<file path="config.mk">
export PLATFORM = asap7
export DESIGN_NAME = control_unit
export DESIGN_NICKNAME = d
export VERILOG_FILES = /design/src/rtl/ks_pkg.sv /design/src/rtl/control_unit_branch_cond.sv /design/src/rtl/control_unit.sv
export SDC_FILE = /design/constraint.sdc
export NUM_CORES = 1
export LEC_CHECK = 0
export BUFFER_PORTS_ARGS = -buffer_cell BUFx2_ASAP7_75t_R
export CAP_MARGIN = 30
export CORE_MARGIN = 2.5
export CORE_UTILIZATION = 45
export CORNER = BC
export CTS_CLUSTER_DIAMETER = 5
export DETAILED_ROUTE_END_ITERATION = 16
export PLACE_DENSITY = 0.75
export RECOVER_POWER = 25
export REMOVE_ABC_BUFFERS = 1
export SYNTH_ARGS = -nofsm -noshare
export SYNTH_HDL_FRONTEND = slang
export SYNTH_SLANG_ARGS = --single-unit
</file>
<file path="constraint.sdc">
# times in ps, capacitances in fF
create_clock -name clk -period 150 [get_ports clk]
set_input_delay 30 -clock clk [delete_from_list [all_inputs] [get_ports clk]]
set_output_delay 30 -clock clk [all_outputs]
set_load 1 [all_outputs]
</file>
<file path="src/rtl/ks_pkg.sv">
// Shared encodings for the K&S 16-bit processor control unit and datapath.
package ks_pkg;

  localparam int unsigned INSTR_W  = 5;
  localparam int unsigned ALU_OP_W = 2;
  localparam int unsigned STATE_W  = 4;

  typedef enum logic [INSTR_W-1:0] {
    I_NOP    = 5'd0,
    I_LOAD   = 5'd1,
    I_STORE  = 5'd2,
    I_MOVE   = 5'd3,
    I_ADD    = 5'd4,
    I_SUB    = 5'd5,
    I_AND    = 5'd6,
    I_OR     = 5'd7,
    I_BRANCH = 5'd8,
    I_BZERO  = 5'd9,
    I_BNZERO = 5'd10,
    I_BNEG   = 5'd11,
    I_BNNEG  = 5'd12,
    I_BOV    = 5'd13,
    I_BNOV   = 5'd14,
    I_BUOV   = 5'd15,
    I_BNUOV  = 5'd16,
    I_HALT   = 5'd31
  } decoded_instruction_e;

  typedef enum logic [ALU_OP_W-1:0] {
    OP_ADD = 2'd0,
    OP_SUB = 2'd1,
    OP_AND = 2'd2,
    OP_OR  = 2'd3
  } alu_op_e;

  typedef enum logic [STATE_W-1:0] {
    RST_IDLE = 4'd0,
    FETCH    = 4'd1,
    DECODE   = 4'd2,
    LOAD     = 4'd3,
    STORE    = 4'd4,
    MOVE     = 4'd5,
    ALU      = 4'd6,
    BRANCH   = 4'd7,
    HALT     = 4'd8
  } ctrl_state_e;

  // ALU operation implied by an arithmetic/logic instruction class
  function automatic alu_op_e alu_op_of(input logic [INSTR_W-1:0] instr);
    alu_op_e op;
    case (instr)
      I_SUB:   op = OP_SUB;
      I_AND:   op = OP_AND;
      I_OR:    op = OP_OR;
      default: op = OP_ADD;
    endcase
    return op;
  endfunction

endpackage

</file>
<file path="src/rtl/control_unit_branch_cond.sv">
// Branch-taken decision from the instruction class and the current ALU flags.
module branch_cond
  import ks_pkg::*;
(
  input  logic [INSTR_W-1:0] decoded_instruction,
  input  logic               zero,
  input  logic               neg,
  input  logic               unsigned_overflow,
  input  logic               signed_overflow,
  output logic               take_branch
);

  // Unconditional branch always taken; conditional ones test a single flag
  always_comb begin
    take_branch = 1'b0;
    case (decoded_instruction)
      I_BRANCH: take_branch = 1'b1;
      I_BZERO:  take_branch = zero;
      I_BNZERO: take_branch = ~zero;
      I_BNEG:   take_branch = neg;
      I_BNNEG:  take_branch = ~neg;
      I_BOV:    take_branch = signed_overflow;
      I_BNOV:   take_branch = ~signed_overflow;
      I_BUOV:   take_branch = unsigned_overflow;
      I_BNUOV:  take_branch = ~unsigned_overflow;
      default:  take_branch = 1'b0;
    endcase
  end

endmodule

</file>
<file path="src/rtl/control_unit.sv">
// Multi-cycle Moore controller sequencing FETCH -> DECODE -> EXECUTE.
module control_unit
  import ks_pkg::*;
(
  input  logic                clk,
  input  logic                rst,
  input  logic [INSTR_W-1:0]  decoded_instruction,
  input  logic                zero,
  input  logic                neg,
  input  logic                unsigned_overflow,
  input  logic                signed_overflow,
  output logic                branch,
  output logic                pc_enable,
  output logic                ir_enable,
  output logic                addr_sel,
  output logic                c_sel,
  output logic                write_reg_enable,
  output logic [ALU_OP_W-1:0] operation,
  output logic                ram_write_enable,
  output logic                halted
);

  ctrl_state_e state_q, state_d;
  alu_op_e     op_q, op_d;
  logic        take_branch;

  branch_cond u_branch_cond (
    .decoded_instruction (decoded_instruction),
    .zero                (zero),
    .neg                 (neg),
    .unsigned_overflow   (unsigned_overflow),
    .signed_overflow     (signed_overflow),
    .take_branch         (take_branch)
  );

  // State register; the ALU op is captured in DECODE so ALU outputs depend on state only
  always_ff @(posedge clk or posedge rst) begin
    if (rst) begin
      state_q <= RST_IDLE;
      op_q    <= OP_ADD;
    end else begin
      state_q <= state_d;
      op_q    <= op_d;
    end
  end

  // Next-state logic; flags and instruction only matter in DECODE
  always_comb begin
    state_d = state_q;
    op_d    = op_q;
    case (state_q)
      RST_IDLE: state_d = FETCH;
      FETCH:    state_d = DECODE;
      DECODE: begin
        case (decoded_instruction)
          I_LOAD:  state_d = LOAD;
          I_STORE: state_d = STORE;
          I_MOVE:  state_d = MOVE;
          I_ADD, I_SUB, I_AND, I_OR: begin
            state_d = ALU;
            op_d    = alu_op_of(decoded_instruction);
          end
          I_HALT:  state_d = HALT;
          default: state_d = take_branch ? BRANCH : FETCH;
        endcase
      end
      LOAD, STORE, MOVE, ALU, BRANCH: state_d = FETCH;
      HALT:     state_d = HALT;
      default:  state_d = FETCH;
    endcase
  end

  // Output decode from the state register
  always_comb begin
    branch           = 1'b0;
    pc_enable        = 1'b0;
    ir_enable        = 1'b0;
    addr_sel         = 1'b0;
    c_sel            = 1'b0;
    write_reg_enable = 1'b0;
    operation        = OP_ADD;
    ram_write_enable = 1'b0;
    halted           = 1'b0;
    case (state_q)
      FETCH:  ir_enable = 1'b1;
      DECODE: pc_enable = 1'b1;
      LOAD: begin
        addr_sel         = 1'b1;
        c_sel            = 1'b1;
        write_reg_enable = 1'b1;
      end
      STORE: begin
        addr_sel         = 1'b1;
        ram_write_enable = 1'b1;
      end
      MOVE: begin
        write_reg_enable = 1'b1;
        operation        = OP_OR;
      end
      ALU: begin
        write_reg_enable = 1'b1;
        operation        = op_q;
      end
      BRANCH: begin
        pc_enable = 1'b1;
        branch    = 1'b1;
      end
      HALT:   halted = 1'b1;
      default: ;
    endcase
  end

endmodule

</file>
Word level (Yosys, flattened, before mapping):

Index checks and enable logic that the tools add are counted.

* add/sub/neg operators: 0
* multiply operators: 0
* divide/modulo/power cells: 0
* order comparisons: 0
* eq/ne operators: 25
* shifts and indexed selects: 0
* multiplexer cells: 14
* bitwise gates (word level): 4
* reductions and logical operators: 5

Operators by type and width (number)
* equality test 5 x 4 -> 1 bit (second input constant): 8
* equality test 5 x 3 -> 1 bit (second input constant): 4
* one-hot mux 4 bit (5 select lines): 1
* equality test 4 x 3 -> 1 bit (second input constant): 4
* one-hot mux 4 bit (3 select lines): 1
* equality test 5 x 2 -> 1 bit (second input constant): 2
* equality test 5 bit (second input constant): 2
* one-hot mux 1 bit (9 select lines): 1
* equality test 4 x 2 -> 1 bit (second input constant): 2
* 2-to-1 mux 1 bit: 8
* one-hot mux 2 bit (3 select lines): 1
* equality test 5 x 1 -> 1 bit (second input constant): 1
* equality test 4 x 1 -> 1 bit (second input constant): 1
* equality test 4 bit (second input constant): 1
* inverter 1 bit: 4
* one-hot mux 2 bit (2 select lines): 1
* OR reduction 2 bit: 2
* OR reduction 4 bit: 1
* 2-to-1 mux 3 bit: 1
* OR reduction 3 bit: 1
* AND reduction 2 bit: 1

* flip-flop bits (word level): 6
* bits in latches: 0
* memory bits (writable): 0
* ROM bits: 0
* input port bits: 11
* output and inout bits: 10
* logic and storage cells: 50
* memories: 0

Longest topological paths before layout:

Gate-level depths: netlist of run 1.

* word-level depth: 5
* gate-level depth with buffers: 6
* depth with buffers taken out: 5

Hierarchy:

From an unflattened synthesis of run 1, not the netlist that was laid out.

* cells, all modules: 79
* area, all modules: 9.244 um^2

Modules (own cells, without submodules)
* control_unit: times used 1, cells an instance 63, area each 7.771 um^2, sequential area each 2.274 um^2
* branch_cond: times used 1, cells an instance 16, area each 1.473 um^2, sequential area each 0.000 um^2

Least setup slack after synthesis of run 1:

No wires, ideal clock.

* path type: reg2reg
* from: reg state_q[1]
* to: reg op_q[1]
* library setup time: 14.7 ps
* arrival: 142.1 ps
* data required time: 135.3 ps
* slack: -6.8 ps
* cell stages (with the launch flop): 7
* buffers on the path: 1
* clock period less this slack: 156.8 ps
* path through: DFFASRHQNx1 BUFx3 INVx1 AND4x1 NAND3x1 NAND2x1 OA21x2

* longest elaborated chain between the ends: 2

Ends and longest elaborated chain
* from (decl): RTL line control_unit.sv:23 `ctrl_state_e state_q, state_d;`
* from (signal assigned): RTL line control_unit.sv:42 `state_q <= state_d;`
* equality test 4 x 2 -> 1 bit: RTL line control_unit.sv:51 `case (state_q)`
* AND reduction 2 bit (no line)
* to (signal assigned): RTL line control_unit.sv:43 `op_q <= op_d;`
* to (decl): RTL line control_unit.sv:24 `alu_op_e op_q, op_d;`

Every way passes these cells.
A chain may end at the register's enable or synchronous reset.

Final worst setup path of run 1:

* from: reg state_q[2]
* to: out write_reg_enable

* longest elaborated chain between the ends: 3
* elaborated cells on any way between the ends: 5
* those cells by class: 3 x eq/ne; 1 x mux; 1 x reduce/logical

Ends and longest elaborated chain
* equality test 4 x 3 -> 1 bit or equality test 4 x 2 -> 1 bit (tied branches): RTL line control_unit.sv:84 `case (state_q)`
* OR reduction 3 bit (no line) (*)
* 2-to-1 mux 1 bit (*): RTL line control_unit.sv:84
* to (decl): RTL line control_unit.sv:17 `output logic write_reg_enable,`

Every way passes the cells marked *; elsewhere a longest branch is shown, timed or not.

==> out/metrics.yaml, run 1 <==
pwr:
  total_leakage_power_uw: 0.00809
  clock_power_share: 0.096
  ir_worst_vdd_mv: 12.0
  switchingPower_uw: 180
  p_sw_frac: 0.365
  internal_power_uw: 314
  pwr-share-comb: 0.692
  p_per_area_mw_per_mm2: 38700
  seqPwrFrac: 0.212
clocking:
  root_buffer: "BUFx2"
  insertion_delay_ps: 26
  numCtsBuffers: 3
  cts.sinks: 6
  cts_max_level: 1
  clk_pin_slew_ps: 9
  tritoncts: "built"
  cts.path.max_buffers: 2
placement:
  portBuffers: 20
  gp_congestion: 0.489
  placed_cells: 139
  hpwlAfterDp_um: 182
  post_dp_cell_area_um2: 11.9
  place_ws_ps: -3.37
global_route:
  track_usage: 0.0298
  grt_pass1_vias: 813
  overflow: 0
  grt_first_pass_wirelength_um: 339
  grt_start_max_net_pins: 9
route:
  totalWireLength_um: 220
  vias_per_cell: 5.41
  vias: 790
  wl_per_cell_um: 1.51
  ant_nets: 0
  drc: 0
  dr.first_iter.drc_count: 10
  firstDrtPassIters: 3
worst_setup_path:
  critPathKind: "reg -> out"
  crit_family: "flip-flops"
  critPathCaptureType: "output port"
  cpPeakStageDelay_ps: 48
  cp.depth: 4
  worstPathCellList: "INVx1 > AO21x1 > OA211x2 > BUFx3"
  reg2reg_depth: 5
  worstSetupStartpointType: "register"
  crit_buf_inv: 2
  cp_max_fo: 4
  required_ps: 120
  critPathArrivalTime_ps: 151
  cp_slowest_cell: "DFFASRHQNx1"
finish:
  syn_to_final_growth_pct: 51.3
  stdcell_count: 146
  antennaDiodeCount: 0
  final_util: 0.739
  nets: 129
  drive_gt1_frac: 0.534
  postLayoutCellArea_um2: 12.8
synthesis:
  ys.flop_type: "DFFASRHQNx1"
  netlist_area_um2: 8.44
  synth-seq-cells: 6
  synthCells: 75
  ys.warnings.count: 1
  yosysSeqAreaShare: 0.269
  async_reset_ff_frac: 1.00
  synth_area_leader_cell: "DFFASRHQNx1"
  syn_area_per_cell_um2: 0.113
  synth_commonest_cells: "12 x INVx1, 6 x DFFASRHQNx1, 6 x NAND2x1"
  yosysMostFrequentCell: "INVx1"
  ys_top_cells_by_area: "DFFASRHQNx1 27%, OA211x2 6.9%, INVx1 6.2%, NAND2x1 6.2%, AND4x1 6.0%"
  synthDistinctLibCells: 25
  synth_top_area_share: 0.269
floorplanning:
  dieArea_um2: 87.1
  fp.coreArea_um2: 17.3
  die_h_um: 9.33
  rows: 15
  ioPinCount: 21
  die_w_um: 9.33
  start_util: 0.489
outcome:
  violations: "setup timing"
  outcome: "complete, but fails checks"
job:
  cap_viol_max_count: 0
sta:
  clock_skew_ps: 0.994
  slew_headroom: 0.885
  setup_tns_ps: -225
  setup_ws_ps: -30.8
  rsz0062_at_grt: "true"
  drv_slew: 0
  fmax_ghz: 5.53
  setup_viol: 11
  fin_crit_sh: 1.21
  finalHoldViolations: 0
  fin_crit_ps: 181
  worstMarginPinSlew_ps: 36.9
min_path:
  min_path_type: "in -> async"
-- worst reg2reg max path, stage by stage (launching register included) --
cell and delay (ps):
DFFASRHQNx1 45, INVx1 13, AND4x2 33, BUFx6f 16, AND3x1 17, OR2x2 14
-- metal layers --
layer,wire length (um),vias to the layer above,track usage
M4,15,15,0.00972
M2,67,408,0.0447
M6,0,0,0
M7,0,-,0
M3,118,35,0.0665
M1,-,332,-
M5,19,0,0.0243
-- per-stage QoR --
stage / power [uW] / hold slack (ps)
finish: 494 / 9.69
floorplan: 278 / 27.6
detailed placement: 393 / 38.8
global placement: 390 / 38.8
CTS: 450 / 9.50
global route: 509 / 9.96
-- worst paths after layout --
| kind | start | slack (ps) | end |
|---|---|---|---|
| worst max-delay path | state_q[2]$_DFF_PP0_ | -31 | write_reg_enable |
| worst min-delay path | rst | 10 | state_q[1]$_DFF_PP0_ |
| max in group asynchronous | rst | 131 | state_q[3]$_DFF_PP0_ |
| min in group clk | decoded_instruction[1] | 36 | op_q[1]$_DFFE_PP0P_ |
| worst max register to register | state_q[1]$_DFF_PP0_ | -2 | state_q[3]$_DFF_PP0_ |
| worst min register to register | op_q[0]$_DFFE_PP0P_ | 49 | op_q[0]$_DFFE_PP0P_ |
-- sequential cells by signal, summed over array words and instances, names as in the netlist --
signal and flops:
state_q 4, op_q 2
-- kinds of logic after synthesis --
logic type | share of synthesized area
XOR/XNOR | 0.0190
other | 0.00518
flip-flops | 0.269
AND/OR/NAND/NOR | 0.358
buffers and inverters | 0.128
AO/OA/AOI/OAI | 0.221
-- power groups by stage --
| stage | logic [uW] | registers (uW) | clock network, uW |
|---|---|---|---|
| 6_report | 342 | 105 | 47.5 |
| 3_3_place_gp | 283 | 107 | 0 |
| 2_1_floorplan | 159 | 119 | 0 |
| 4_1_cts | 296 | 107 | 47.2 |
| 3_5_place_dp | 285 | 108 | 0 |
| 5_1_grt | 355 | 106 | 48.8 |
-- placed cells by master, fill, tap and decap left out --
master	instances
AND2x2	2
AND3x1	5
AND4x1	4
AND4x2	2
AO21x1	2
AO21x2	1
AO32x1	1
AOI21x1	3
BUFx2	16
BUFx3	21
BUFx6f	4
DFFASRHQNx1	6
INVx1	10
INVx2	1
INVx3	1
INVx4	1
NAND2x1	6
NAND3x1	1
NOR2x1	3
NOR2x2	1
OA211x2	5
OA21x2	3
OAI21x1	2
OR2x2	3
OR3x1	2
OR4x1	3
TIEHIx1	6
XOR2x2	1
-- layout make-up --
type                    count  area, um2
fillers                   103       4.51
multi-input cells          50       5.12
clock buffers               3      0.219
inverters                  13      0.656
well taps                  30      0.875
tie cells                   6      0.262
repair buffers             38       3.37
flip-flops and latches      6       2.27
-- timing repair --
action	4_1_cts	5_1_grt
pin swaps	5	5
setup buffers	1	4
hold buffers	0	0
resized for setup	7	7
endpoints found under the setup margin	11	11
(Power assumes the default switching activity.)
==> run 2: changes to the inputs <==
--- a/config.mk
+++ b/config.mk
@@ -5,7 +5,7 @@
 export SDC_FILE = /design/constraint.sdc
 export NUM_CORES = 1
 export LEC_CHECK = 0
-export BUFFER_PORTS_ARGS = -buffer_cell BUFx2_ASAP7_75t_R
+export BUFFER_PORTS_ARGS = -buffer_cell BUFx4_ASAP7_75t_R
 export CAP_MARGIN = 30
 export CORE_MARGIN = 2.5
 export CORE_UTILIZATION = 45
==> run 2 against run 1 <==
- the flow still finishes with violations (setup timing)
- first-iteration DRC count up 60%
- sequential power about the same
- worst setup slack worse by 0.62 ps
- core utilization up 7.1 points
- die area unchanged
- combinational power up 15%
- via count up 4.1%
- global-route usage up 0.071 points
- cell area up 9.6%
- clock power up 1%
- non-clock buffer count up 4
- total power up 11%
- highest routed layer unchanged
==> out/metrics.yaml, run 2 (synthesis results as in run 1) <==
placement:
  gp_congestion: 0.503
  post_dp_cell_area_um2: 12.5
  portBuffers: 20
  hpwlAfterDp_um: 179
pwr:
  p_per_area_mw_per_mm2: 39100
  total_leakage_power_uw: 0.00947
  ir_worst_vdd_mv: 13.0
route:
  dr.first_iter.drc_count: 16
  drc: 0
  vias: 822
  vias_per_cell: 5.48
  wl_per_cell_um: 1.42
  firstDrtPassIters: 4
  ant_nets: 0
  totalWireLength_um: 213
worst_setup_path:
  cpPeakStageDelay_ps: 51
  required_ps: 120
  worstSetupStartpointType: "register"
  critPathKind: "reg -> out"
  crit_family: "flip-flops"
  critPathArrivalTime_ps: 151
  cp_max_fo: 4
  worstPathCellList: "BUFx3 > XOR2x2 > OA211x2 > BUFx6f"
  crit_buf_inv: 2
  critPathCaptureType: "output port"
  cp_slowest_cell: "DFFASRHQNx1"
floorplanning:
  ioPinCount: 21
  rows: 15
  start_util: 0.489
  die_h_um: 9.33
  dieArea_um2: 87.1
  die_w_um: 9.33
  fp.coreArea_um2: 17.3
clocking:
  insertion_delay_ps: 26
  tritoncts: "built"
  numCtsBuffers: 3
  cts.sinks: 6
  cts.path.max_buffers: 2
  root_buffer: "BUFx2"
  cts_max_level: 1
  clk_pin_slew_ps: 9
finish:
  largest-register: "state_q"
  drive_gt1_frac: 0.550
  antennaDiodeCount: 0
  final_cell_mix: "17 x BUFx3, 12 x BUFx4, 11 x INVx1"
  syn_to_final_growth_pct: 65.8
  final_common_cell: "BUFx3"
  postLayoutCellArea_um2: 14.0
  largest_register_ffs: 4
  nets: 133
  largestRegisters: "state_q (4), op_q (2)"
  final_util: 0.810
  fillers: 84
sta:
  finalHoldViolations: 0
  setup_viol: 15
  rsz0062_at_grt: "true"
  worstMarginPinSlew_ps: 38.4
  fin_crit_ps: 181
  slew_headroom: 0.880
  clock_skew_ps: 1.14
  setup_ws_ps: -31.4
  fmax_ghz: 5.51
  fin_crit_sh: 1.21
  drv_slew: 0
global_route:
  track_usage: 0.0305
  grt_start_max_net_pins: 8
  grt_pass1_vias: 798
  grt_first_pass_wirelength_um: 346
  overflow: 0
outcome:
  outcome: "complete, but fails checks"
  violations: "setup timing"
job:
  cap_viol_max_count: 0
min_path:
  min_path_type: "in -> async"
run 2: report_power, final:
group | switching [uW] | internal (uW) | total, uW
Sequential | 18.6 | 87.9 | 107
Clock | 21.5 | 26.5 | 48.0
Combinational | 149 | 244 | 393
run 2: final cells by class:
class | instances | area (um2) | share of cell area
Clock buffer | 3 | 0.219 | 0.0156
Timing Repair Buffer | 42 | 4.49 | 0.321
Multi-Input combinational cell | 50 | 5.25 | 0.375
Inverter | 13 | 0.627 | 0.0448
Tie cell | 6 | 0.262 | 0.0188
Sequential cell | 6 | 2.27 | 0.163
Tap cell | 30 | 0.875 | 0.0625
run 2: final timing paths:
path / startpoint / to / slack [ps] / cells past startpoint
setup / recovery: state_q[2]$_DFF_PP0_ / write_reg_enable / -31 / 4
hold / removal: rst / op_q[1]$_DFFE_PP0P_ / 14 / 2
setup reg to reg: state_q[1]$_DFF_PP0_ / state_q[0]$_DFF_PP0_ / -20 / 8
hold reg to reg: op_q[1]$_DFFE_PP0P_ / op_q[1]$_DFFE_PP0P_ / 49 / 2
max in group asynchronous: rst / state_q[0]$_DFF_PP0_ / 126 / 2
min in group clk: decoded_instruction[0] / op_q[0]$_DFFE_PP0P_ / 29 / 2
run 2: metal layers:
metal / vias to the layer above / wire (um) / track usage / part of all wire
M6: 0 / 0 / 0 / 0
M5: 0 / 22 / 0.0267 / 0.10
M3: 41 / 104 / 0.0616 / 0.49
M2: 425 / 69 / 0.0506 / 0.32
M7: - / 0 / 0 / 0
M1: 340 / - / - / -
M4: 16 / 17 / 0.0111 / 0.080
run 2: stage by stage:
stage               std cells  TNS [ps]  total power, uW  worst slack, ps  hold slack (ps)
global placement          140     -18.4              424            -5.37             44.3
detailed placement        140     -27.6              427            -6.53             44.5
finish                    150      -306              548            -31.4             14.2
CTS                       147      -280              539            -33.2             14.8
global route              150      -375              567            -35.9             13.8
floorplan                  75     -52.8              278            -16.4             27.6
run 2: worst reg2reg max path, delay by kind of cell (launching register included):
kind / cells / stage delay, ps
flops: 1 / 45
buf+inv: 6 / 75
compound gates: 1 / 21
simple gates: 1 / 24
run 2: what timing repair did:
action,4_1_cts,5_1_grt
hold buffers,0,0
setup buffers,4,3
pin swaps,5,2
gates resized for setup,16,4
setup endpoints to repair,11,15
==> run 3: changes to the inputs <==
--- a/config.mk
+++ b/config.mk
@@ -8,11 +8,11 @@
 export BUFFER_PORTS_ARGS = -buffer_cell BUFx4_ASAP7_75t_R
 export CAP_MARGIN = 30
 export CORE_MARGIN = 2.5
-export CORE_UTILIZATION = 45
+export CORE_UTILIZATION = 50
 export CORNER = BC
 export CTS_CLUSTER_DIAMETER = 5
 export DETAILED_ROUTE_END_ITERATION = 16
-export PLACE_DENSITY = 0.75
+export PLACE_DENSITY = 0.79
 export RECOVER_POWER = 25
 export REMOVE_ABC_BUFFERS = 1
 export SYNTH_ARGS = -nofsm -noshare
==> constraint.sdc (replaced) <==
# times in ps, capacitances in fF
create_clock -name clk -period 170 [get_ports clk]
set_input_delay 34 -clock clk [delete_from_list [all_inputs] [get_ports clk]]
set_output_delay 34 -clock clk [all_outputs]
set_load 1 [all_outputs]
==> run 3 against run 2 <==
- the run still ends with setup timing unresolved
- sequential cell count stayed put
- clock-buffer cell count stayed put
- clock power is 11% lower
- worst setup slack better by 17 ps
- via count is 1.6% lower
- hold slack better by 3.7 ps
- routed wire length is 3.8% higher
- total power is 15% lower
- largest cell class unchanged
==> out/metrics.yaml, run 3 (synthesis results as in run 1) <==
route:
  firstDrtPassIters: 2
  totalWireLength_um: 221
  vias: 809
  drc: 0
  wl_per_cell_um: 1.57
  vias_per_cell: 5.74
  dr.first_iter.drc_count: 15
  ant_nets: 0
outcome:
  violations: "setup timing"
  outcome: "complete, but fails checks"
floorplanning:
  rows: 14
  start_util: 0.551
  die_w_um: 9.11
  die_h_um: 9.11
  fp.coreArea_um2: 15.3
  dieArea_um2: 83.0
  ioPinCount: 21
sta:
  finalHoldViolations: 0
  setup_ws_ps: -14.7
  clock_skew_ps: 1.12
  setup_viol: 10
  drv_slew: 0
  fin_crit_ps: 185
  fmax_ghz: 5.42
  rsz0062_at_grt: "true"
  worstMarginPinSlew_ps: 46.3
  setup_tns_ps: -102
  fin_crit_sh: 1.09
  slew_headroom: 0.855
worst_setup_path:
  reg2reg_slack_ps: 2
  crit_family: "flip-flops"
  cp_slowest_cell: "DFFASRHQNx1"
  cp_max_fo: 3
  required_ps: 136
  crit_buf_inv: 2
  critPathKind: "reg -> out"
  worstSetupStartpointType: "register"
  cpPeakStageDelay_ps: 49
  critPathCaptureType: "output port"
  worstPathCellList: "BUFx3 > XOR2x2 > OA211x2 > BUFx6f"
  critPathArrivalTime_ps: 151
global_route:
  track_usage: 0.0326
  grt.busiest_layer: "M3"
  grt_use_m4: 0.0177
  grt_start_max_net_pins: 9
  grtUsagem3: 0.0663
  grtUsagem2: 0.0550
  grt_pass1_vias: 770
  grt_first_pass_wirelength_um: 340
  overflow: 0
min_path:
  min_path_type: "in -> async"
finish:
  ff_latch_area_um2: 2.27
  syn_to_final_growth_pct: 55.8
  largest_register_ffs: 4
  drive_gt1_frac: 0.531
  nets: 126
  largestRegisters: "state_q (4), op_q (2)"
  final_common_cell: "BUFx3"
  final_cell_mix: "15 x BUFx3, 11 x BUFx4, 10 x INVx1"
  multi_input_area_um2: 5.29
  antennaDiodeCount: 0
  fillers: 71
  largest-register: "state_q"
  final_util: 0.859
clocking:
  tritoncts: "built"
  holdBufCountCts: 0
  numCtsBuffers: 3
  insertion_delay_ps: 26
  root_buffer: "BUFx2"
  cts_max_level: 1
  cts.path.max_buffers: 2
  clk_pin_slew_ps: 9
  cts.sinks: 6
placement:
  gp_congestion: 0.508
  portBuffers: 20
  hpwlAfterDp_um: 175
  place_ws_ps: 3.40
pwr:
  ir_worst_vdd_mv: 9.06
  total_leakage_power_uw: 0.00865
  p_per_area_mw_per_mm2: 35500
job:
  cap_viol_max_count: 0
run 3: power by group:
group	leakage, uW	total (uW)	internal, uW	switching (uW)
Clock	0.000130	42.6	23.4	19.1
Sequential	0.000690	93.9	77.6	16.3
Combinational	0.00783	330	198	132
Total	0.00865	466	299	168
run 3: path summary, 6_finish.rpt:
check                                  startpoint                    to  cells past startpoint
setup / recovery             state_q[2]$_DFF_PP0_      write_reg_enable                      4
hold reg to reg               op_q[0]$_DFFE_PP0P_   op_q[0]$_DFFE_PP0P_                      2
setup reg to reg             state_q[2]$_DFF_PP0_  state_q[0]$_DFF_PP0_                      7
max in group asynchronous                     rst   op_q[0]$_DFFE_PP0P_                      2
hold / removal                                rst  state_q[2]$_DFF_PP0_                      2
min in group clk           decoded_instruction[1]   op_q[1]$_DFFE_PP0P_                      2
run 3: timing repair:
action	CTS	global route
pin swaps	7	4
gates resized for setup	15	5
setup endpoints to repair	10	10
setup buffers	7	4
endpoints found under the hold margin	0	0
run 3: final cells by class:
cell class	instances	share of cell area
Sequential cell	6	0.173
Multi-Input combinational cell	50	0.402
Clock buffer	3	0.0166
Tap cell	28	0.0621
Timing Repair Buffer	35	0.276
Inverter	13	0.0499
Tie cell	6	0.0200
run 3: through the flow:
step	instance area [um2]	std cells	hold slack, ps	power [uW]
after global placement	11.4	127	48.4	345
final	13.2	141	17.9	466
after detailed placement	11.4	127	48.4	348
after floorplan	8.19	75	31.6	246
after global routing	13.2	141	19.0	482
after CTS	12.6	137	18.2	438
run 3: metal layers:
| metal | part of all wire | wire length (um) |
|---|---|---|
| M7 | 0 | 0 |
| M6 | 0 | 0 |
| M5 | 0.054 | 12 |
| M4 | 0.15 | 34 |
| M3 | 0.46 | 102 |
| M2 | 0.33 | 72 |
